$ cat src/rtl/interconnect_pkg.sv
// Shared helpers and default sizes for the interconnect elastic buffers.
package interconnect_pkg;

  localparam int DEF_DATA_WIDTH = 32;
  localparam int DEF_DEPTH      = 4;

  // Per-edge FIFO operation, bit0 = push, bit1 = pop.
  typedef enum logic [1:0] {
    OP_IDLE = 2'b00,
    OP_PUSH = 2'b01,
    OP_POP  = 2'b10,
    OP_BOTH = 2'b11
  } fifo_op_e;

  function automatic int clog2_min1(input int n);
    return (n <= 1) ? 1 : $clog2(n);
  endfunction

  // Width needed to hold an occupancy of 0..n inclusive.
  function automatic int level_width(input int n);
    return (n < 1) ? 1 : $clog2(n + 1);
  endfunction

endpackage

$ cat src/rtl/stream_fifo_if.sv
// Valid/ready stream bundle around a FIFO: producer side, consumer side and status.
interface stream_fifo_if
  import interconnect_pkg::*;
#(
  parameter int DATA_WIDTH = DEF_DATA_WIDTH,
  parameter int DEPTH      = DEF_DEPTH
);
  localparam int LW = level_width(DEPTH);

  logic [DATA_WIDTH-1:0] in_data;
  logic                  in_valid;
  logic                  in_ready;
  logic [DATA_WIDTH-1:0] out_data;
  logic                  out_valid;
  logic                  out_ready;
  logic [LW-1:0]         level;
  logic                  almost_full;
  logic                  almost_empty;
  logic                  err_overflow;

  // The FIFO itself is the slave; the surrounding producer/consumer is the master.
  modport slave (
    input  in_data, in_valid, out_ready,
    output in_ready, out_data, out_valid, level, almost_full, almost_empty, err_overflow
  );

  modport master (
    output in_data, in_valid, out_ready,
    input  in_ready, out_data, out_valid, level, almost_full, almost_empty, err_overflow
  );

endinterface

$ cat src/rtl/stream_fifo_ptr.sv
// Wrap-around FIFO pointer: counts 0..DEPTH-1 with an explicit wrap compare.
module fifo_ptr
  import interconnect_pkg::*;
#(
  parameter  int DEPTH = DEF_DEPTH,
  localparam int PW    = clog2_min1(DEPTH)
) (
  input  logic          clk,
  input  logic          rst,
  input  logic          clr,
  input  logic          inc,
  output logic [PW-1:0] ptr
);

  localparam logic [PW-1:0] LAST = PW'(DEPTH - 1);

  always_ff @(posedge clk or posedge rst) begin
    if (rst) begin
      ptr <= '0;
    end else if (clr) begin
      ptr <= '0;
    end else if (inc) begin
      ptr <= (ptr == LAST) ? '0 : ptr + 1'b1;
    end
  end

endmodule

$ cat src/rtl/stream_fifo.sv
// First-word-fall-through stream FIFO with level, thresholds and flush.
// Optional sticky overflow flag enabled by defining STREAM_FIFO_ERR_EN.
module stream_fifo
  import interconnect_pkg::*;
#(
  parameter int DATA_WIDTH = DEF_DATA_WIDTH,
  parameter int DEPTH      = DEF_DEPTH,
  parameter int AF_THRESH  = 3,
  parameter int AE_THRESH  = 1
) (
  input  logic            clk,
  input  logic            rst,
  input  logic            flush,
  stream_fifo_if.slave    bus
);

  localparam int PW = clog2_min1(DEPTH);
  localparam int LW = level_width(DEPTH);

  logic [DATA_WIDTH-1:0] mem [DEPTH];
  logic [PW-1:0]         wr_ptr;
  logic [PW-1:0]         rd_ptr;
  logic [LW-1:0]         level;
  logic                  full;
  logic                  empty;
  logic                  push;
  logic                  pop;
  fifo_op_e              op;

  // Status is decoded from the registered level only, so no input reaches an output combinationally.
  assign full  = (level == LW'(DEPTH));
  assign empty = (level == '0);
  assign push  = bus.in_valid & ~full;
  assign pop   = ~empty & bus.out_ready;

  always_comb begin
    op = fifo_op_e'({pop, push});
  end

  fifo_ptr #(.DEPTH(DEPTH)) u_wr_ptr (
    .clk (clk),
    .rst (rst),
    .clr (flush),
    .inc (push),
    .ptr (wr_ptr)
  );

  fifo_ptr #(.DEPTH(DEPTH)) u_rd_ptr (
    .clk (clk),
    .rst (rst),
    .clr (flush),
    .inc (pop),
    .ptr (rd_ptr)
  );

  // Storage is never reset so it can map onto distributed RAM.
  always_ff @(posedge clk) begin
    if (push && !flush) begin
      mem[wr_ptr] <= bus.in_data;
    end
  end

  always_ff @(posedge clk or posedge rst) begin
    if (rst) begin
      level <= '0;
    end else if (flush) begin
      level <= '0;
    end else begin
      case (op)
        OP_PUSH: level <= level + 1'b1;
        OP_POP:  level <= level - 1'b1;
        default: level <= level;
      endcase
    end
  end

`ifdef STREAM_FIFO_ERR_EN
  logic err_q;

  always_ff @(posedge clk or posedge rst) begin
    if (rst) begin
      err_q <= 1'b0;
    end else if (flush) begin
      err_q <= 1'b0;
    end else if (bus.in_valid && full) begin
      err_q <= 1'b1;
    end
  end

  assign bus.err_overflow = err_q;
`else
  assign bus.err_overflow = 1'b0;
`endif

  assign bus.in_ready     = ~full;
  assign bus.out_valid    = ~empty;
  assign bus.out_data     = mem[rd_ptr];
  assign bus.level        = level;
  assign bus.almost_full  = (int'(level) >= AF_THRESH);
  assign bus.almost_empty = (int'(level) <= AE_THRESH);

endmodule
$ cat src/flat_wrapper.sv
// flat-port wrapper written by rule: the top's interface ports become plain ports
module stream_fifo_flat import interconnect_pkg::*;
#(
  parameter int DATA_WIDTH = DEF_DATA_WIDTH,
  parameter int DEPTH      = DEF_DEPTH,
  parameter int AF_THRESH  = 3,
  parameter int AE_THRESH  = 1
)
  (clk, rst, flush, bus_in_data, bus_in_valid, bus_out_ready, bus_in_ready, bus_out_data, bus_out_valid, bus_level, bus_almost_full, bus_almost_empty, bus_err_overflow);
  stream_fifo_if #(.DATA_WIDTH(DATA_WIDTH), .DEPTH(DEPTH)) bus_i ();
  input  logic clk;
  input  logic rst;
  input  logic flush;
  input wire logic [$bits(bus_i.in_data)-1:0] bus_in_data;
  input wire logic [$bits(bus_i.in_valid)-1:0] bus_in_valid;
  input wire logic [$bits(bus_i.out_ready)-1:0] bus_out_ready;
  output wire logic [$bits(bus_i.in_ready)-1:0] bus_in_ready;
  output wire logic [$bits(bus_i.out_data)-1:0] bus_out_data;
  output wire logic [$bits(bus_i.out_valid)-1:0] bus_out_valid;
  output wire logic [$bits(bus_i.level)-1:0] bus_level;
  output wire logic [$bits(bus_i.almost_full)-1:0] bus_almost_full;
  output wire logic [$bits(bus_i.almost_empty)-1:0] bus_almost_empty;
  output wire logic [$bits(bus_i.err_overflow)-1:0] bus_err_overflow;
  assign bus_i.in_data = bus_in_data;
  assign bus_i.in_valid = bus_in_valid;
  assign bus_i.out_ready = bus_out_ready;
  assign bus_in_ready = bus_i.in_ready;
  assign bus_out_data = bus_i.out_data;
  assign bus_out_valid = bus_i.out_valid;
  assign bus_level = bus_i.level;
  assign bus_almost_full = bus_i.almost_full;
  assign bus_almost_empty = bus_i.almost_empty;
  assign bus_err_overflow = bus_i.err_overflow;
  stream_fifo #(.DATA_WIDTH(DATA_WIDTH), .DEPTH(DEPTH), .AF_THRESH(AF_THRESH), .AE_THRESH(AE_THRESH)) u_core (.clk(clk), .rst(rst), .flush(flush), .bus(bus_i));
endmodule
$ cat config.mk
export PLATFORM = ihp-sg13g2
export DESIGN_NAME = stream_fifo_flat
export DESIGN_NICKNAME = d
export VERILOG_FILES = /design/src/rtl/interconnect_pkg.sv /design/src/rtl/stream_fifo_if.sv /design/src/rtl/stream_fifo_ptr.sv /design/src/rtl/stream_fifo.sv /design/src/flat_wrapper.sv
export SDC_FILE = /design/constraint.sdc
export NUM_CORES = 1
export LEC_CHECK = 0
export BUFFER_PORTS_ARGS = -buffer_cell sg13g2_buf_1
export CELL_PAD_IN_SITES_DETAIL_PLACEMENT = 1
export CELL_PAD_IN_SITES_GLOBAL_PLACEMENT = 2
export CORE_MARGIN = 24
export CORE_UTILIZATION = 23
export CTS_BUF_LIST = sg13g2_buf_4
export DETAILED_ROUTE_END_ITERATION = 6
export PLACE_DENSITY = 0.44
export SYNTH_ARGS = -nofsm -noshare
export SYNTH_HDL_FRONTEND = slang
export SYNTH_SLANG_ARGS = --single-unit
$ cat constraint.sdc
create_clock -name clk -period 1.75 [get_ports clk]
set_input_delay 0.175 -clock clk [delete_from_list [all_inputs] [get_ports clk]]
set_output_delay 0.175 -clock clk [all_outputs]
set_load 0.1 [all_outputs]
== Word level (Yosys, flattened, before mapping) ==
Memories as Yosys holds them, arrays and structs flattened.
Cells that the tools add are included.

* Output and inout bits: 40
* Register bits after elaboration: 7
* Logic and storage cells: 35
* Memories: 1
* Input bits: 37
* Memory bits (writable): 128

* Order comparisons: 2
* Bitwise operators: 4
* Reduce and logical (&&, ||, !) cells: 6
* Equal/unequal tests: 5
* Add/sub/neg operators: 4
* Mux-type cells: 10

{| class="wikitable"
|+ Memory list
! memory !! depth !! width !! read ports !! clocked after Yosys merged registers in !! write ports !! RTL line !! source
|-
| u_core.mem || 4 || 32 || 1 || 0 || 1 || stream_fifo.sv:20 || <nowiki>logic [DATA_WIDTH-1:0] mem [DEPTH];</nowiki>
|}

{| class="wikitable"
|+ Operators with widths
! cell !! count
|-
| $mux W2 || 6
|-
| $eq A2 B2 Y1 const B || 3
|-
| $pmux W3 S2 || 1
|-
| $add A2 B1 Y2 const B || 2
|-
| $reduce_bool A2 Y1 || 2
|-
| $add A3 B1 Y3 const B || 1
|-
| $eq A3 B3 Y1 const B || 1
|-
| $ge A3 B2 Y1 const B || 1
|-
| $le A3 B1 Y1 const B || 1
|-
| $logic_not A3 Y1 || 1
|-
| $mux W3 || 1
|-
| $reduce_bool A3 Y1 || 1
|-
| $sub A3 B1 Y3 const B || 1
|-
| $and A1 B1 Y1 || 2
|-
| $eq A2 B1 Y1 const B || 1
|-
| $mux W1 || 2
|-
| $not A1 Y1 || 2
|-
| $logic_and A1 B1 Y1 || 1
|-
| $logic_not A1 Y1 || 1
|}

== Longest topological paths before layout ==
Gate-level depths: netlist of run 1.

* Depth in word-level cells: 6
* Gate-level depth with buffers: 8
* Gate-level depth less buffers: 4

== By module ==
From an unflattened synthesis of run 1, not the netlist that was laid out.

* Cell total of the unflattened synthesis: 376
* Area total of the unflattened synthesis: 11151.3 um^2

{| class="wikitable"
|+ By module, submodules not included
! module !! area each (um^2) !! cells an instance !! sequential area each (um^2) !! times used
|-
| stream_fifo || 10810.2 || 358 || 6417.5 || 1
|-
| fifo_ptr || 170.6 || 9 || 98.0 || 2
|}

== Least setup slack after synthesis of run 1 ==
Ideal clock, no wire load.

* Path kind: register to register
* From: reg u_core.level[0], in the netlist u_core.bus.level[0]
* To: mem u_core.mem[3][10] (netlist bit)
* Path slack: 0.109 ns
* Cell stages (with the launch flop): 8
* Period minus slack after synthesis: 1.641 ns
* Buffers on the path: 3
* Arrival: 1.519 ns
* Setup time: 0.122 ns
* Data required time: 1.628 ns
* Path through: dfrbpq_1 > buf_4 > nor2b_2 > a21o_1 > buf_4 > nor4_2 > buf_8 > mux2_1

* Word-level cells in the longest chain between the ends: 6

{| class="wikitable"
|+ Ends and longest elaborated chain
! item !! RTL line !! source
|-
| start: declaration || stream_fifo.sv:23 || <nowiki>logic [LW-1:0] level;</nowiki>
|-
| start signal: assignment || stream_fifo.sv:70 || <nowiki>OP_PUSH: level <= level + 1'b1;</nowiki>
|-
| start signal: assignment || stream_fifo.sv:71 || <nowiki>OP_POP: level <= level - 1'b1;</nowiki>
|-
| start signal: assignment || stream_fifo.sv:72 || <nowiki>default: level <= level;</nowiki>
|-
| $eq A3 B3 Y1 || stream_fifo.sv:31 || <nowiki>assign full = (level == LW'(DEPTH));</nowiki>
|-
| $not A1 Y1 || stream_fifo.sv:33 || <nowiki>assign push = bus.in_valid & ~full;</nowiki>
|-
| $and A1 B1 Y1 || stream_fifo.sv:33 ||
|-
| $logic_and A1 B1 Y1 || stream_fifo.sv:58 || <nowiki>if (push && !flush) begin</nowiki>
|-
| $mux W1 || stream_fifo.sv:58 ||
|-
| $mux W1 (not written as such) || stream_fifo.sv:59 || <nowiki>mem[wr_ptr] <= bus.in_data;</nowiki>
|-
| end: declaration || stream_fifo.sv:20 ||
|}

No other way between the ends.

== Worst setup path after layout of run 1 ==
* From: reg u_core.u_rd_ptr.ptr[1]
* To: out bus_out_data[22]

* Word-level cells in the longest chain between the ends: 1

{| class="wikitable"
|+ Ends and longest elaborated chain
! item !! RTL line !! source
|-
| start: declaration || stream_fifo_ptr.sv:12 || <nowiki>output logic [PW-1:0] ptr</nowiki>
|-
| start signal: assignment || stream_fifo_ptr.sv:23 || <nowiki>ptr <= (ptr == LAST) ? '0 : ptr + 1'b1;</nowiki>
|-
| $mem_v2 Z4 W32 || - ||
|-
| end: declaration || flat_wrapper.sv:18 || <nowiki>output wire logic [$bits(bus_i.out_data)-1:0] bus_out_data;</nowiki>
|}

No other way between the ends.

==> results.json, run 1 <==
{
  "routabilityCongestion": 0.486,
  "skew_ns": 0.00554,
  "critPathTopFamily": "buffers and inverters",
  "overflow": 0,
  "crit_required_ns": 1.57,
  "post-route-min-period_ns": 1.58,
  "hold_class": "in -> reg",
  "fill_cells": 3207,
  "whs_path_depth": 2,
  "ys_seq_area_frac": 0.601,
  "r2r_end": "u_core.mem[3][13]",
  "cp-start-kind": "flip-flop",
  "cp_max_fo": 8,
  "clock-sinks": 135,
  "coreArea_um2": 47100,
  "ir_drop_uv": 3390,
  "rrSetupSlack_ns": 0.39,
  "violations": "fanout limit",
  "start_util": 0.234,
  "cts_buffers": 49,
  "nets": 686,
  "die_w_um": 267,
  "setup-tns-final_ns": 0,
  "clk_pin_slew_ns": 0.04,
  "syn_avg_cell_area_um2": 29.6,
  "criticalPathCategory": "reg -> out",
  "io_pins": 77,
  "antenna_found_initial": 0,
  "dp_hpwl_um": 16600,
  "ys_types": 28,
  "taps": 0,
  "ant_nets": 0,
  "grt_pass1_vias": 4358,
  "worstPathArrival_ns": 1.40,
  "switching_share": 0.239,
  "fin_area_um2": 13900,
  "grtUsageTotal": 0.0432,
  "worst-r2r-cell-count": 6,
  "grt_max_degree": 17,
  "num_antenna_cells": 0,
  "crit_path_max_incr_delay_ns": 0.35,
  "drv_cap": 0,
  "grt_setup_unrepaired": "no",
  "min-delay-start": "bus_in_data[22]",
  "dr_total_vias": 3552,
  "r2r-start": "u_core.bus.level[2]",
  "power.internal_mw": 7.37,
  "outcome": "finished with violations",
  "p_per_area_nw_per_um2": 694,
  "clk_latency_ns": 0.38,
  "routed_via_density": 5.43,
  "wirelength_um": 22700,
  "row_count": 57,
  "area_growth_pct": 26.8,
  "fmax_mhz": 634,
  "cts_tree": "built",
  "slowest_stage": "buf_1",
  "ys_seq_elements": 135,
  "drv_fanout": 1,
  "maxSlewViolCount": 0,
  "slew-limit-headroom": 0.829,
  "io_buffers": 75,
  "drive_above_1_share": 0.159,
  "cp_num_buf_inv": 2,
  "comb_power_share": 0.228,
  "dieHeight_um": 267,
  "design.die.area_um2": 71100,
  "end_kind": "output port",
  "synthesis.area_um2": 11000,
  "drtIter0Drc": 66,
  "routedWlPerCell_um": 34.6,
  "dr.pass1.iters": 4,
  "crit_chain": "buf_1 -> mux4_1 -> buf_8",
  "root_buffer": "buf_4",
  "htree_levels": 5,
  "setup_viol_count_final": 0,
  "hold_viol_final": 0,
  "worst_slew_pin_slew_ns": 0.429,
  "power_frac_seq": 0.577,
  "placed_cell_area_um2": 12900,
  "grt_pass1_wl_um": 33900,
  "drc": 0,
  "cts_max_path_buffers": 3,
  "holdPathEnd": "u_core.mem[0][22]",
  "fin_crit_sh": 0.902,
  "ys_warn_count": 1,
  "synthCells": 372,
  "switchingPower_mw": 2.31,
  "pwr-share-clk": 0.195,
  "power.leakage_nw": 2110
}
[per-stage QoR]
step	instances	hold WS [ns]	power (mW)	util	worst slack [ns]
after floorplan	499	0.299	7.11	-	0.109
after global placement	582	0.308	7.84	0.274	0.290
after detailed placement	582	0.309	7.86	0.274	0.275
after CTS	645	0.0000964	9.80	0.293	0.0214
after global routing	654	0.00215	10.1	0.296	0.00579
final	654	0.0335	9.68	0.296	0.172
[repair_timing]
action                                  in CTS  in global routing
endpoints found under the setup margin       1                 13
endpoints found under the hold margin       15                 22
setup buffers                                0                  0
gates resized for setup                      1                  3
hold buffers                                 7                  9
[power groups by stage]
stage,logic (mW),clock network (mW),registers (mW)
final,2.21,1.89,5.59
after global routing,2.33,2.12,5.67
after CTS,2.23,1.96,5.60
after detailed placement,2.20,0,5.65
after global placement,2.20,0,5.64
after floorplan,1.57,0,5.53
[sequential cells by signal, indices dropped and copies added, names as in the netlist]
register             count
u_core.bus.level         3
u_core.mem             128
u_core.u_rd_ptr.ptr      2
u_core.u_wr_ptr.ptr      2
[cells in the mapped netlist]
master | number | share of area
nand2b_1 | 2 | 0.0016
inv_1 | 5 | 0.0025
nor2_1 | 7 | 0.0046
buf_4 | 2 | 0.0026
mux2_1 | 129 | 0.21
or3_1 | 2 | 0.0023
or4_1 | 2 | 0.0026
a21oi_1 | 3 | 0.0025
dfrbpq_1 | 135 | 0.60
nand3_1 | 3 | 0.0025
mux4_1 | 32 | 0.11
xnor2_1 | 1 | 0.0013
nor2b_2 | 1 | 0.0012
o21ai_1 | 2 | 0.0016
a221oi_1 | 1 | 0.0013
buf_8 | 8 | 0.017
buf_2 | 8 | 0.0066
nand2_1 | 6 | 0.0040
nor4_1 | 2 | 0.0020
nor4_2 | 2 | 0.0040
nor3_1 | 1 | 0.00082
a21o_1 | 1 | 0.0012
tiehi | 1 | 0.00066
buf_1 | 11 | 0.0073
xor2_1 | 2 | 0.0026
nor2b_1 | 1 | 0.00082
tielo | 1 | 0.00066
and2_1 | 1 | 0.00082
[routing by layer]
metal | vias up | GRT usage | routed length, µm
Metal1 | 1940 | - | -
Metal2 | 1605 | 0.0981 | 11800
Metal3 | 7 | 0.0767 | 10800
Metal4 | 0 | 0 | 45
Metal5 | - | 0 | 0
[cell families after synthesis]
group | Yosys count | share of synthesized area
and+or+nand+nor | 30 | 0.0272
muxes | 161 | 0.324
buffers and inverters | 34 | 0.0361
other | 2 | 0.00132
AOI/OAI and AO/OA | 7 | 0.00660
DFF | 135 | 0.601
xor gates and xnor gates | 3 | 0.00396
[placed cells by master, fill, tap and decap left out, types with 7 or more instances in the layout]
cell type	instances
buf_1	60
buf_2	15
buf_4	56
buf_8	30
dfrbpq_1	135
dlygate4sd3_1	16
inv_1	12
mux2_1	129
mux4_1	32
nor2_1	7
tiehi	128
[layout make-up]
| type | count | area (µm²) | area share |
|---|---|---|---|
| Tie cell | 129 | 936 | 0.0671 |
| Timing Repair Buffer | 128 | 1640 | 0.118 |
| Sequential cell | 135 | 6610 | 0.474 |
| Clock buffer | 49 | 711 | 0.0510 |
| Inverter | 5 | 27.2 | 0.00195 |
| Clock inverter | 7 | 38.1 | 0.00273 |
| Multi-Input combinational cell | 201 | 3980 | 0.285 |
[how the worst max path moves through the flow]
stage | endpoint | from | slack, ns | cells after the start
CTS | bus_out_data[11] | u_core.u_rd_ptr.ptr[0] | 0.02 | 4
global placement | u_core.mem[3][15] | bus_in_valid | 0.29 | 7
finish | bus_out_data[22] | u_core.u_rd_ptr.ptr[1] | 0.17 | 3
global route | bus_out_data[22] | u_core.u_rd_ptr.ptr[1] | 0.006 | 3
detailed placement | u_core.mem[2][15] | bus_in_valid | 0.27 | 7
floorplan | u_core.mem[3][10] | u_core.bus.level[0] | 0.11 | 7
Power figures use the tool's default switching activity.
==> inputs of run 2 (changes only) <==
Settings changed: CTS_CLUSTER_SIZE set to 8.
Clock period 1.75 ns to 1.6 ns, I/O delays scaled along.
==> results.json, run 2 (synthesis results as in run 1) <==
{
  "top_register": "u_core.mem",
  "wirelength_um": 22500,
  "dieHeight_um": 267,
  "rrSetupSlack_ns": 0.21,
  "crit_chain": "buf_4 -> mux4_1 -> buf_2",
  "worst-r2r-cell-count": 6,
  "coreArea_um2": 47100,
  "use_metal2": 0.0942,
  "worstPathArrival_ns": 1.29,
  "largest_reg_flops": 128,
  "cp-start-kind": "flip-flop",
  "antenna_found_initial": 0,
  "r2r-start": "u_core.bus.level[2]",
  "cts_tree": "built",
  "most-common-layout-cells": "131 x dfrbpq_1, 129 x mux2_1, 128 x tiehi",
  "outcome": "finished with violations",
  "clk_latency_ns": 0.39,
  "hold_class": "in -> reg",
  "dp_hpwl_um": 16300,
  "dr_total_vias": 3691,
  "fin_area_um2": 14300,
  "post-route-min-period_ns": 1.45,
  "grt_max_degree": 17,
  "fmax_mhz": 689,
  "grt_pass1_wl_um": 34100,
  "maxSlewViolCount": 0,
  "fill_cells": 3166,
  "taps": 0,
  "drtIter0Drc": 120,
  "drv_fanout": 1,
  "placed_cell_area_um2": 13000,
  "worst_slew_pin_slew_ns": 0.430,
  "end_kind": "output port",
  "die_w_um": 267,
  "start_util": 0.234,
  "hold_viol_final": 0,
  "violations": "fanout limit",
  "crit_path_max_incr_delay_ns": 0.27,
  "final_core_util": 0.303,
  "dr.pass1.iters": 4,
  "power.leakage_nw": 2100,
  "area_growth_pct": 29.8,
  "fin_crit_sh": 0.907,
  "drv_cap": 0,
  "slowest_stage": "dfrbpq_2",
  "routabilityCongestion": 0.479,
  "criticalPathCategory": "reg -> out",
  "io_buffers": 75,
  "cts_max_path_buffers": 3,
  "clock-sinks": 135,
  "cp_max_fo": 7,
  "clk_pin_slew_ns": 0.04,
  "grtUsagemetal3": 0.0793,
  "grtUsageTotal": 0.0431,
  "num_antenna_cells": 0,
  "root_buffer": "buf_4",
  "place_ws_ns": 0.0972,
  "use_metal4": 0,
  "setup-tns-final_ns": 0,
  "crit_path_end": "bus_out_data[7]",
  "cp_num_buf_inv": 2,
  "grt_setup_unrepaired": "yes",
  "grt_pass1_vias": 4381,
  "drive_above_1_share": 0.175,
  "busiest_layer": "Metal2",
  "drc": 0,
  "io_pins": 77,
  "htree_levels": 5,
  "skew_ns": 0.0130,
  "crit_required_ns": 1.44,
  "ir_drop_uv": 13400,
  "p_per_area_nw_per_um2": 742,
  "overflow": 0,
  "worst_slack_ns": 0.149,
  "setup_viol_count_final": 0,
  "mostFrequentLayoutCell": "dfrbpq_1",
  "critPathTopFamily": "buffers and inverters",
  "top_regs": "u_core.mem x128, u_core.bus.level x3",
  "nets": 707,
  "cts_buffers": 49,
  "path_depth": 3,
  "slew-limit-headroom": 0.828,
  "row_count": 57,
  "hold_ws_ns": 0.0254,
  "routed_via_density": 5.47,
  "design.die.area_um2": 71100,
  "r2r_end": "u_core.mem[2][15]",
  "routedWlPerCell_um": 33.3,
  "critPathLaunch": "u_core.u_rd_ptr.ptr[0]",
  "ant_nets": 0
}
==> run 2: cell count changes in the layout (fill, tap and decap cells not counted) <==
cell and change:
buf_1 -4, dfrbpq_1 -4, buf_2 +6, dfrbpq_2 +4
buf_4 +4, dlygate4sd3_1 +15
==> run 2: how the worst min path moves through the flow <==
stage                       from                end  slack (ns)  cells after the start
6_report         bus_in_data[30]  u_core.mem[0][30]        0.03                      2
4_1_cts          bus_in_data[18]  u_core.mem[2][18]      0.0006                      2
5_1_grt          bus_in_data[30]  u_core.mem[0][30]       0.009                      2
2_1_floorplan    bus_in_data[10]  u_core.mem[2][10]        0.29                      1
3_5_place_dp   u_core.mem[2][30]  u_core.mem[2][30]        0.31                      1
3_3_place_gp   u_core.mem[2][21]  u_core.mem[2][21]        0.31                      1
==> run 2: report_power, final <==
group / internal (mW) / switching [mW] / total (mW)
logic: 1.14 / 1.28 / 2.42
clock network: 1.13 / 0.935 / 2.07
registers: 5.80 / 0.306 / 6.11
==> run 2: repair_timing <==
action,in CTS,in global routing
setup endpoints to repair,21,9
setup buffers,0,4
pin swaps,0,0
hold endpoints to repair,87,18
hold buffers,26,5
resized for setup,4,5
==> run 2: layer usage <==
| layer | part of all wire | wire length (µm) |
|---|---|---|
| Metal3 | 0.50 | 11200 |
| Metal4 | 0 | 0 |
| Metal5 | 0 | 0 |
| Metal2 | 0.50 | 11300 |
==> run 2: final cells by class <==
class,instances,area [µm²],area share
multi-input combinational,201,3980,0.278
clock buffer,49,711,0.0498
inverter,5,27.2,0.00191
timing repair buffer,149,1970,0.138
sequential,135,6620,0.464
clock inverter,7,38.1,0.00267
tie,129,936,0.0656
==> run 2: through the flow <==
step	std cells	total power, mW
6_report	675	10.6
4_1_cts	666	10.7
5_1_grt	675	11.1
3_3_place_gp	584	8.55
2_1_floorplan	499	7.77
3_5_place_dp	584	8.57
==> inputs of run 3 (changes only) <==
Settings changed: BUFFER_PORTS_ARGS -buffer_cell sg13g2_buf_1 to -buffer_cell sg13g2_buf_2, CELL_PAD_IN_SITES_DETAIL_PLACEMENT 1 to unset, CELL_PAD_IN_SITES_GLOBAL_PLACEMENT 2 to unset, PLACE_DENSITY 0.44 to 0.36.
==> results.json, run 3 (synthesis results as in run 1) <==
{
  "outcome": "finished with violations",
  "violations": "fanout limit",
  "multi_input_area_um2": 3980,
  "slew-limit-headroom": 0.901,
  "worst_slew_pin_slew_ns": 0.249,
  "fill_cells": 3023,
  "wl_metal4_um": 139,
  "area_growth_pct": 33.6,
  "coreArea_um2": 47100,
  "top_regs": "u_core.mem x128, u_core.bus.level x3",
  "dr_total_vias": 3638,
  "grt_pass1_vias": 4273,
  "row_count": 57,
  "dp_hpwl_um": 16200,
  "p_per_area_nw_per_um2": 737,
  "drv_cap": 0,
  "top_register": "u_core.mem",
  "cts_buffers": 49,
  "num_antenna_cells": 0,
  "clk_latency_ns": 0.38,
  "fin_area_um2": 14700,
  "grtUsageTotal": 0.0420,
  "cts_max_path_buffers": 3,
  "fmax_mhz": 682,
  "criticalPathCategory": "reg -> out",
  "setup_viol_count_final": 0,
  "drtIter0Drc": 83,
  "design.die.area_um2": 71100,
  "root_buffer": "buf_4",
  "crit_chain": "buf_8 -> buf_4 -> mux4_1 -> buf_2",
  "grt_pass1_wl_um": 33200,
  "wl_metal3_um": 10700,
  "wirelength_um": 22000,
  "grt_max_degree": 17,
  "setup-tns-final_ns": 0,
  "cp_max_fo": 7,
  "finalNonFillerCells": 677,
  "routabilityCongestion": 0.486,
  "fin_crit_sh": 0.917,
  "clk_pin_slew_ns": 0.04,
  "placed_cell_area_um2": 13400,
  "cp-start-kind": "flip-flop",
  "end_kind": "output port",
  "ff_latch_area_um2": 6620,
  "io_buffers": 75,
  "metal2Wirelength_um": 11200,
  "htree_levels": 5,
  "routedWlPerCell_um": 32.5,
  "hold_viol_final": 0,
  "crit_path_max_incr_delay_ns": 0.24,
  "die_w_um": 267,
  "dp.cells": 587,
  "power.leakage_nw": 2130,
  "overflow": 0,
  "routed_via_density": 5.37,
  "skew_ns": 0.00908,
  "cts_tree": "built",
  "post-route-min-period_ns": 1.47,
  "ir_drop_uv": 4730,
  "start_util": 0.234,
  "worst_slack_ns": 0.133,
  "largest_reg_flops": 128,
  "dieHeight_um": 267,
  "antenna_found_initial": 0,
  "mostFrequentLayoutCell": "dfrbpq_1",
  "clock-sinks": 135,
  "worstPathArrival_ns": 1.31,
  "drc": 0,
  "hold_class": "in -> reg",
  "dr.pass1.iters": 4,
  "drv_fanout": 1,
  "most-common-layout-cells": "131 x dfrbpq_1, 129 x mux2_1, 128 x tiehi",
  "place_ws_ns": 0.247,
  "routed.top_layer": "Metal4",
  "taps": 0,
  "nets": 709,
  "io_pins": 77,
  "final_core_util": 0.312,
  "crit_required_ns": 1.44,
  "slowest_stage": "mux4_1",
  "drive_above_1_share": 0.230,
  "maxSlewViolCount": 0,
  "ant_nets": 0
}
-- run 3: worst paths after layout --
path                                        startpoint                endpoint  slack (ns)  depth (start not counted)
worst max-delay path            u_core.u_rd_ptr.ptr[0]        bus_out_data[19]        0.13                          4
worst min-delay path                     bus_out_ready     u_core.bus.level[0]        0.09                          4
worst max register to register     u_core.bus.level[2]        u_core.mem[1][9]        0.29                          5
worst min register to register       u_core.mem[3][18]       u_core.mem[3][18]        0.32                          1
max in group asynchronous                          rst  u_core.u_wr_ptr.ptr[0]        1.41                          2
min in group asynchronous                          rst  u_core.u_rd_ptr.ptr[0]        0.16                          2
-- run 3: worst max-delay path: cells and delay by family, from the launching register on --
kind / cells / cell delay [ns]
DFF: 1 / 0.22
muxes: 1 / 0.24
buffers and inverters: 3 / 0.47
-- run 3: per-layer routing --
layer,vias up,global-route usage
Metal1,1991,-
Metal5,-,0
Metal4,0,0
Metal2,1638,0.0945
Metal3,9,0.0753
-- run 3: repair_timing --
action                                  CTS  global route
resized for setup                         7             4
endpoints found under the setup margin   28            23
hold buffers                             32             0
hold endpoints to repair                126             0
setup buffers                             0             2
-- run 3: layout make-up --
class,instances,share of cell area
Sequential cell,135,0.451
Multi-Input combinational cell,201,0.271
Timing Repair Buffer,151,0.162
Tie cell,129,0.0637
Clock buffer,49,0.0484
Clock inverter,7,0.00259
Inverter,5,0.00185
-- run 3: metrics by stage --
stage	hold slack [ns]	power, mW
finish	0.0880	10.8
global route	0.0582	11.3
CTS	0.0499	11.0
detailed placement	0.309	8.81
global placement	0.308	8.79
floorplan	0.289	7.77
-- run 3: report_power, final --
group / total (mW) / switching [mW] / internal (mW)
Sequential: 6.12 / 0.314 / 5.80
Clock: 2.04 / 0.906 / 1.13
Combinational: 2.67 / 1.32 / 1.35
